`src/rtl/ram_port_access_ctrl_if.sv`:
```
// rtl/ram_port_access_ctrl_if.sv - request, response and RAM strobe bundle for one RAM port
interface ram_port_access_ctrl_if #(
  parameter int DATA_WIDTH = 8,
  parameter int ADDR_WIDTH = 3
);
  logic                  i_req_valid;
  logic                  o_req_ready;
  logic                  i_req_we;
  logic [ADDR_WIDTH-1:0] i_req_addr;
  logic [DATA_WIDTH-1:0] i_req_wdata;
  logic                  o_rsp_valid;
  logic                  i_rsp_ready;
  logic [DATA_WIDTH-1:0] o_rsp_data;
  logic                  o_en;
  logic                  o_we;
  logic [ADDR_WIDTH-1:0] o_addr;
  logic [DATA_WIDTH-1:0] o_din;
  logic [DATA_WIDTH-1:0] i_dout;

  // Controller side
  modport slave (
    input  i_req_valid, i_req_we, i_req_addr, i_req_wdata, i_rsp_ready, i_dout,
    output o_req_ready, o_rsp_valid, o_rsp_data, o_en, o_we, o_addr, o_din
  );

  // Requester and RAM side
  modport master (
    output i_req_valid, i_req_we, i_req_addr, i_req_wdata, i_rsp_ready, i_dout,
    input  o_req_ready, o_rsp_valid, o_rsp_data, o_en, o_we, o_addr, o_din
  );
endinterface

```
`src/rtl/ram_port_access_ctrl.sv`:
```
// rtl/ram_port_access_ctrl.sv - request controller with read latency tracking and response FIFO
module ram_port_access_ctrl #(
  parameter int DATA_WIDTH      = 8,
  parameter int ADDR_WIDTH      = 3,
  parameter int WRITE_LATENCY   = 5,
  parameter int READ_LATENCY    = 4,
  parameter int MAX_OUTSTANDING = 4
) (
  input logic                   i_clk,
  input logic                   i_rst_n,
  ram_port_access_ctrl_if.slave bus
);
  localparam int PTR_W = (MAX_OUTSTANDING > 1) ? $clog2(MAX_OUTSTANDING) : 1;
  localparam int CNT_W = $clog2(MAX_OUTSTANDING + 1);
  localparam logic [PTR_W-1:0] LAST_PTR = PTR_W'(MAX_OUTSTANDING - 1);
  localparam logic [CNT_W-1:0] MAX_CNT  = CNT_W'(MAX_OUTSTANDING);

  logic                  active;
  logic [CNT_W-1:0]      credit_cnt;
  logic [READ_LATENCY-1:0]  rd_vld;
  logic [WRITE_LATENCY-1:0] wr_vld;
  logic [ADDR_WIDTH-1:0] wr_addr [WRITE_LATENCY];
  logic [DATA_WIDTH-1:0] fifo_mem [MAX_OUTSTANDING];
  logic [PTR_W-1:0]      wr_ptr;
  logic [PTR_W-1:0]      rd_ptr;
  logic [CNT_W-1:0]      fifo_cnt;
  logic                  addr_hazard;
  logic                  credit_full;
  logic                  accept;
  logic                  rd_accept;
  logic                  fifo_push;
  logic                  fifo_pop;
  logic                  fifo_empty;

  function automatic logic [PTR_W-1:0] ptr_inc(input logic [PTR_W-1:0] p);
    return (p == LAST_PTR) ? '0 : p + PTR_W'(1);
  endfunction

  // A read must not overtake a write still travelling through the RAM write pipeline
  always_comb begin
    addr_hazard = bus.o_en && bus.o_we && (bus.o_addr == bus.i_req_addr);
    for (int i = 0; i < WRITE_LATENCY; i++) begin
      if (wr_vld[i] && (wr_addr[i] == bus.i_req_addr)) addr_hazard = 1'b1;
    end
  end

  assign credit_full     = (credit_cnt == MAX_CNT);
  assign bus.o_req_ready = active && !(!bus.i_req_we && (credit_full || addr_hazard));
  assign accept          = bus.i_req_valid && bus.o_req_ready;
  assign rd_accept       = accept && !bus.i_req_we;
  assign fifo_push       = rd_vld[READ_LATENCY-1];
  assign fifo_empty      = (fifo_cnt == '0);
  assign fifo_pop        = !fifo_empty && bus.i_rsp_ready;
  assign bus.o_rsp_valid = !fifo_empty;
  assign bus.o_rsp_data  = fifo_empty ? '0 : fifo_mem[rd_ptr];

  // Hold off acceptance until the first edge after reset release
  always_ff @(posedge i_clk or negedge i_rst_n) begin
    if (!i_rst_n) active <= 1'b0;
    else          active <= 1'b1;
  end

  // One-cycle RAM strobe per accepted request; address and data hold when idle
  always_ff @(posedge i_clk or negedge i_rst_n) begin
    if (!i_rst_n) begin
      bus.o_en   <= 1'b0;
      bus.o_we   <= 1'b0;
      bus.o_addr <= '0;
      bus.o_din  <= '0;
    end else begin
      bus.o_en <= accept;
      bus.o_we <= accept && bus.i_req_we;
      if (accept) begin
        bus.o_addr <= bus.i_req_addr;
        bus.o_din  <= bus.i_req_wdata;
      end
    end
  end

  // Read valid pipeline: the last stage marks the cycle i_dout carries read data
  always_ff @(posedge i_clk or negedge i_rst_n) begin
    if (!i_rst_n) begin
      rd_vld <= '0;
    end else begin
      rd_vld[0] <= bus.o_en && !bus.o_we;
      for (int i = 1; i < READ_LATENCY; i++) rd_vld[i] <= rd_vld[i-1];
    end
  end

  // Write tracker: addresses of writes not yet committed to the array
  always_ff @(posedge i_clk or negedge i_rst_n) begin
    if (!i_rst_n) begin
      wr_vld <= '0;
      for (int i = 0; i < WRITE_LATENCY; i++) wr_addr[i] <= '0;
    end else begin
      wr_vld[0]  <= bus.o_en && bus.o_we;
      wr_addr[0] <= bus.o_addr;
      for (int i = 1; i < WRITE_LATENCY; i++) begin
        wr_vld[i]  <= wr_vld[i-1];
        wr_addr[i] <= wr_addr[i-1];
      end
    end
  end

  // Credits cover reads from acceptance until their response is popped
  always_ff @(posedge i_clk or negedge i_rst_n) begin
    if (!i_rst_n) begin
      credit_cnt <= '0;
    end else if (rd_accept && !fifo_pop) begin
      credit_cnt <= credit_cnt + CNT_W'(1);
    end else if (!rd_accept && fifo_pop) begin
      credit_cnt <= credit_cnt - CNT_W'(1);
    end
  end

  // Response FIFO pointers and occupancy
  always_ff @(posedge i_clk or negedge i_rst_n) begin
    if (!i_rst_n) begin
      wr_ptr   <= '0;
      rd_ptr   <= '0;
      fifo_cnt <= '0;
    end else begin
      if (fifo_push) wr_ptr <= ptr_inc(wr_ptr);
      if (fifo_pop)  rd_ptr <= ptr_inc(rd_ptr);
      if (fifo_push && !fifo_pop)      fifo_cnt <= fifo_cnt + CNT_W'(1);
      else if (!fifo_push && fifo_pop) fifo_cnt <= fifo_cnt - CNT_W'(1);
    end
  end

  // Response FIFO storage; contents are only visible while occupancy is non-zero
  always_ff @(posedge i_clk) begin
    if (fifo_push) fifo_mem[wr_ptr] <= bus.i_dout;
  end
endmodule

```
`src/flat_wrapper.sv`:
```
// flat-port wrapper written by rule: the top's interface ports become plain ports
module ram_port_access_ctrl_flat 
#(
  parameter int DATA_WIDTH      = 8,
  parameter int ADDR_WIDTH      = 3,
  parameter int WRITE_LATENCY   = 5,
  parameter int READ_LATENCY    = 4,
  parameter int MAX_OUTSTANDING = 4
)
  (i_clk, i_rst_n, bus_i_req_valid, bus_i_req_we, bus_i_req_addr, bus_i_req_wdata, bus_i_rsp_ready, bus_i_dout, bus_o_req_ready, bus_o_rsp_valid, bus_o_rsp_data, bus_o_en, bus_o_we, bus_o_addr, bus_o_din);
  ram_port_access_ctrl_if #(.DATA_WIDTH(DATA_WIDTH), .ADDR_WIDTH(ADDR_WIDTH)) bus_i ();
  input logic i_clk;
  input logic i_rst_n;
  input wire logic [$bits(bus_i.i_req_valid)-1:0] bus_i_req_valid;
  input wire logic [$bits(bus_i.i_req_we)-1:0] bus_i_req_we;
  input wire logic [$bits(bus_i.i_req_addr)-1:0] bus_i_req_addr;
  input wire logic [$bits(bus_i.i_req_wdata)-1:0] bus_i_req_wdata;
  input wire logic [$bits(bus_i.i_rsp_ready)-1:0] bus_i_rsp_ready;
  input wire logic [$bits(bus_i.i_dout)-1:0] bus_i_dout;
  output wire logic [$bits(bus_i.o_req_ready)-1:0] bus_o_req_ready;
  output wire logic [$bits(bus_i.o_rsp_valid)-1:0] bus_o_rsp_valid;
  output wire logic [$bits(bus_i.o_rsp_data)-1:0] bus_o_rsp_data;
  output wire logic [$bits(bus_i.o_en)-1:0] bus_o_en;
  output wire logic [$bits(bus_i.o_we)-1:0] bus_o_we;
  output wire logic [$bits(bus_i.o_addr)-1:0] bus_o_addr;
  output wire logic [$bits(bus_i.o_din)-1:0] bus_o_din;
  assign bus_i.i_req_valid = bus_i_req_valid;
  assign bus_i.i_req_we = bus_i_req_we;
  assign bus_i.i_req_addr = bus_i_req_addr;
  assign bus_i.i_req_wdata = bus_i_req_wdata;
  assign bus_i.i_rsp_ready = bus_i_rsp_ready;
  assign bus_i.i_dout = bus_i_dout;
  assign bus_o_req_ready = bus_i.o_req_ready;
  assign bus_o_rsp_valid = bus_i.o_rsp_valid;
  assign bus_o_rsp_data = bus_i.o_rsp_data;
  assign bus_o_en = bus_i.o_en;
  assign bus_o_we = bus_i.o_we;
  assign bus_o_addr = bus_i.o_addr;
  assign bus_o_din = bus_i.o_din;
  ram_port_access_ctrl #(.DATA_WIDTH(DATA_WIDTH), .ADDR_WIDTH(ADDR_WIDTH), .WRITE_LATENCY(WRITE_LATENCY), .READ_LATENCY(READ_LATENCY), .MAX_OUTSTANDING(MAX_OUTSTANDING)) u_core (.i_clk(i_clk), .i_rst_n(i_rst_n), .bus(bus_i));
endmodule
```
`config.mk`:
```
export PLATFORM = asap7
export DESIGN_NAME = ram_port_access_ctrl_flat
export DESIGN_NICKNAME = d
export VERILOG_FILES = /design/src/rtl/ram_port_access_ctrl_if.sv /design/src/rtl/ram_port_access_ctrl.sv /design/src/flat_wrapper.sv
export SDC_FILE = /design/constraint.sdc
export NUM_CORES = 1
export LEC_CHECK = 0
export ABC_CLOCK_PERIOD_IN_PS = 480
export BUFFER_PORTS_ARGS = -buffer_cell BUFx2_ASAP7_75t_R
export CAP_MARGIN = 40
export CORE_ASPECT_RATIO = 1.1
export CORE_UTILIZATION = 40
export CORNER = WC
export DETAILED_ROUTE_END_ITERATION = 10
export PLACE_DENSITY_LB_ADDON = 0.3
export SLEW_MARGIN = 40
export SYNTH_ARGS = -nofsm -noshare
export SYNTH_HDL_FRONTEND = slang
export SYNTH_SLANG_ARGS = --single-unit
```
`constraint.sdc`:
```
# times in ps, capacitances in fF
create_clock -name i_clk -period 480 [get_ports i_clk]
set_input_delay 0 -clock i_clk [delete_from_list [all_inputs] [get_ports i_clk]]
set_output_delay 0 -clock i_clk [all_outputs]
set_load 5 [all_outputs]
```
==> results.txt <==
Outcome - finished clean
Cells along the critical path - XNOR2x1 -> OR5x1 -> AND4x2 -> AO21x2 -> BUFx3 -> NAND2x2 -> AO21x2
Hold Path Stages - 5
R2R cell count - 7
Fin area - 67.35 sq um
H-tree Lvls - 3
Psw - 0.2438 mW
Commonest non-fill, non-tap cell in the layout - BUFx2
Final Hold Fails - 0
Port Buffers - 46
Synth unique cells - 29
XOR/XNOR Fraction of Synth Area - 8.941%
ANT cells - 0
Final cell count without fillers - 619
Number of warnings issued by yosys - 1
Via count - 3491
Worst R2R Setup Slack - 16 ps
Hold endpoint - u_core.fifo_cnt[2]$_DFFE_PN0P_
Placed cell count - 531
Routed WL - 922 um
Fin crit share - 96.64%
Sw frac - 35.63%
RSZ-0062 raised after global routing - false
Sequential area share after synthesis - 51.94%
Cell taking the most area after synthesis - DFFASRHQNx1
Worst-path clk slew - 39 ps
WL M4 - 94 um
Hold_ws - 4.041 ps
Max Fclk - 2156 MHz
Remaining Overflow, GRT - 0
Core area - 129.6 sq um
Vias in the first global route - 3411
Clock Root Buffer - BUFx4
GRT Util Overall - 6.450%
WP buf/inv - 1
IR drop worst, VDD - 6.740 mV
Gate Count Post-Synth - 356
Critical Path RT - 547 ps
CP delay by family, top - simple AND/OR/NAND/NOR gates
Syn_area_per_cell - 0.1489 sq um
Most Frequent Cell on Critical Path - AO21x2
CTS Buffer Depth - 2
Sequential power share - 40.4%
Via-per-instance ratio - 5.640
Tightest Pin Transition - 117.0 ps
Crit path DAT - 531 ps
Critical R2R Launch - u_core.bus.o_addr[1]$_DFFE_PN0P_
Post-synth top area share - 34.33%
M2 wire length - 354 um
Crit-path slowest cell - DFFASRHQNx1
# fillers - 685
WL per Instance - 1.489 um
Pin count of the biggest net entering global routing - 41
Synthesized area - 53.00 sq um
Die area - 182.6 sq um
GPL Wtd Cong - 0.5405
Iter 0 DRT Violations - 92
Total of max-cap violations - 0
Routed Antenna Nets - 0
Combinational family with the most area after synthesis - simple AND/OR/NAND/NOR gates
Setup crit start - u_core.bus.o_addr[1]$_DFFE_PN0P_
Reg2reg end - u_core.bus.o_din[3]$_DFFE_PN0P_
Clk pwr share - 14.6%
Setup violators final - 0
Startpoint types - flop
Top cells by area, synth - DFFASRHQNx1, DFFHQNx1, XNOR2x1
Most frequent cells in the layout - BUFx2, INVx1, TIEHIx1, DFFASRHQNx1, DFFHQNx1
Clock Skews - 6.789 ps
Std cell rows - 44
First-pass GRT wire length - 1508 um
Drt first pass iters - 4
TritonCTS clock tree - built
Final #Nets - 550
M3 WL post-DR - 449 um
CP max stage delay - 108 ps
Leakage - 641.6 nW
Dpl cell area - 60.06 sq um
CTS sink count - 80
Dpl hpwl - 609.5 um
Share of layout cells above drive strength 1 - 39.55%
Adder-cell share of the synthesized area - 0%
Nature of the critical path endpoint - flop
Critical path peak fanout - 12
CTS Buf Count - 9
Util after Layout - 51.97%
Simple-gate portion of the synthesized area - 15.76%
Fin crit period - 463.9 ps
Post-synthesis compound-gate area fraction - 14.39%
Slew HR - 63.45%
# DRC - 0
Initial core utilization - 40.90%
Gate power share - 45.1%
Area Growth Syn to Fin - 27.07%
Cell-internal power - 0.4399 mW
Hold WC Path Type - in -> reg
Worst Hold Launch - bus_i_rsp_ready
Crit Path Class - reg -> reg
Die Height - 14.07 um
Seq cells post-synth - 80
PwrDens - 10160 nW/um^2
Clock Latency Late Sink - 94 ps
IO Count - 47
Pins Over Slew Limit - 0
Die width - 12.98 um
Setup Total Neg Slack - 0 ps
worst max-delay path by stage:
stage / end / slack [ps] / depth (start not counted)
floorplan: u_core.bus.o_addr[1]$_DFFE_PN0P_ / 71 / 7
global placement: u_core.bus.o_din[6]$_DFFE_PN0P_ / 60 / 7
detailed placement: u_core.bus.o_din[2]$_DFFE_PN0P_ / 54 / 7
CTS: bus_o_req_ready / 12 / 6
global route: u_core.bus.o_din[0]$_DFFE_PN0P_ / 0.6 / 7
finish: u_core.bus.o_din[3]$_DFFE_PN0P_ / 16 / 7
cell families (layout without fill, tap and decap cells):
kind of cell           count (synthesis)  count (layout)
AND/OR/NAND/NOR                       92              92
flip-flops                            80              80
buffers and inverters                 79             206
AO/OA/AOI/OAI                         76              76
XOR/XNOR                              28              28
other                                  1              49
tightest hold or removal path, stage by stage:
cell     delay (ps)
BUFx2            19
BUFx2            36
OR3x1            32
NAND2x1          13
AND3x1           24
Yosys cell counts:
| cell type | instances |
|---|---|
| AND2x2 | 5 |
| AND3x1 | 19 |
| AND4x2 | 1 |
| AND5x1 | 1 |
| AO21x1 | 29 |
| AO21x2 | 7 |
| AO22x1 | 1 |
| AO32x1 | 1 |
| BUFx12f | 2 |
| BUFx2 | 15 |
| BUFx5 | 1 |
| BUFx6f | 3 |
| DFFASRHQNx1 | 48 |
| DFFHQNx1 | 32 |
| INVx1 | 58 |
| NAND2x1 | 28 |
| NAND2x2 | 1 |
| NAND3x1 | 1 |
| NOR2x1 | 24 |
| OA211x2 | 16 |
| OA21x2 | 21 |
| OAI21x1 | 1 |
| OR3x1 | 5 |
| OR4x1 | 6 |
| OR5x1 | 1 |
| TIEHIx1 | 1 |
| XNOR2x1 | 17 |
| XNOR2x2 | 9 |
| XOR2x2 | 2 |
cell type report:
class,count,area [sq um],share of cell area (%)
clock buffers,11,1.298,1.927
clock inverters,5,0.6561,0.9742
inverters,58,2.537,3.767
multi-input cells,196,20.72,30.76
flip-flops and latches,80,27.53,40.87
well taps,88,2.566,3.810
tie cells,49,2.143,3.183
repair buffers,132,9.900,14.70
what timing repair did:
| item | in CTS | in global routing |
|---|---|---|
| hold buffers | 67 | 3 |
| endpoints found under the hold margin | 88 | 3 |
| endpoints found under the setup margin | 1 | 0 |
| setup buffers | 3 | 0 |
power by group through the flow:
stage	Clock, mW	Combinational [mW]	Sequential, mW
finish	0.0997	0.308	0.276
global route	0.106	0.324	0.280
global placement	0	0.288	0.281
detailed placement	0	0.293	0.282
floorplan	0	0.249	0.277
CTS	0.101	0.310	0.277
registers in the layout, summed over array words and instances, names as in the netlist:
signal	cells
u_core.wr_addr	15
u_core.bus.o_we	1
u_core.bus.o_din	8
u_core.active	1
u_core.fifo_cnt	3
u_core.bus.o_addr	3
u_core.fifo_mem	32
u_core.wr_vld	5
u_core.rd_ptr	2
u_core.wr_ptr	2
u_core.bus.o_en	1
u_core.credit_cnt	3
u_core.rd_vld	4
metal layers:
layer	track usage (%)	up-vias	share of wire [%]
M5	2.122	0	2.5
M4	2.737	31	10
M1	-	1395	-
M3	12.95	165	49
M2	13.84	1900	38
M6	0	0	0
M7	0	-	0
stage by stage:
stage | total power, mW | setup WS [ps]
after floorplan | 0.5265 | 71.46
after global placement | 0.5695 | 60.38
after detailed placement | 0.5749 | 54.03
after CTS | 0.6878 | 12.25
after global routing | 0.7103 | 0.6479
final | 0.6844 | 16.12
No activity file was read; power rests on OpenSTA's default activity.
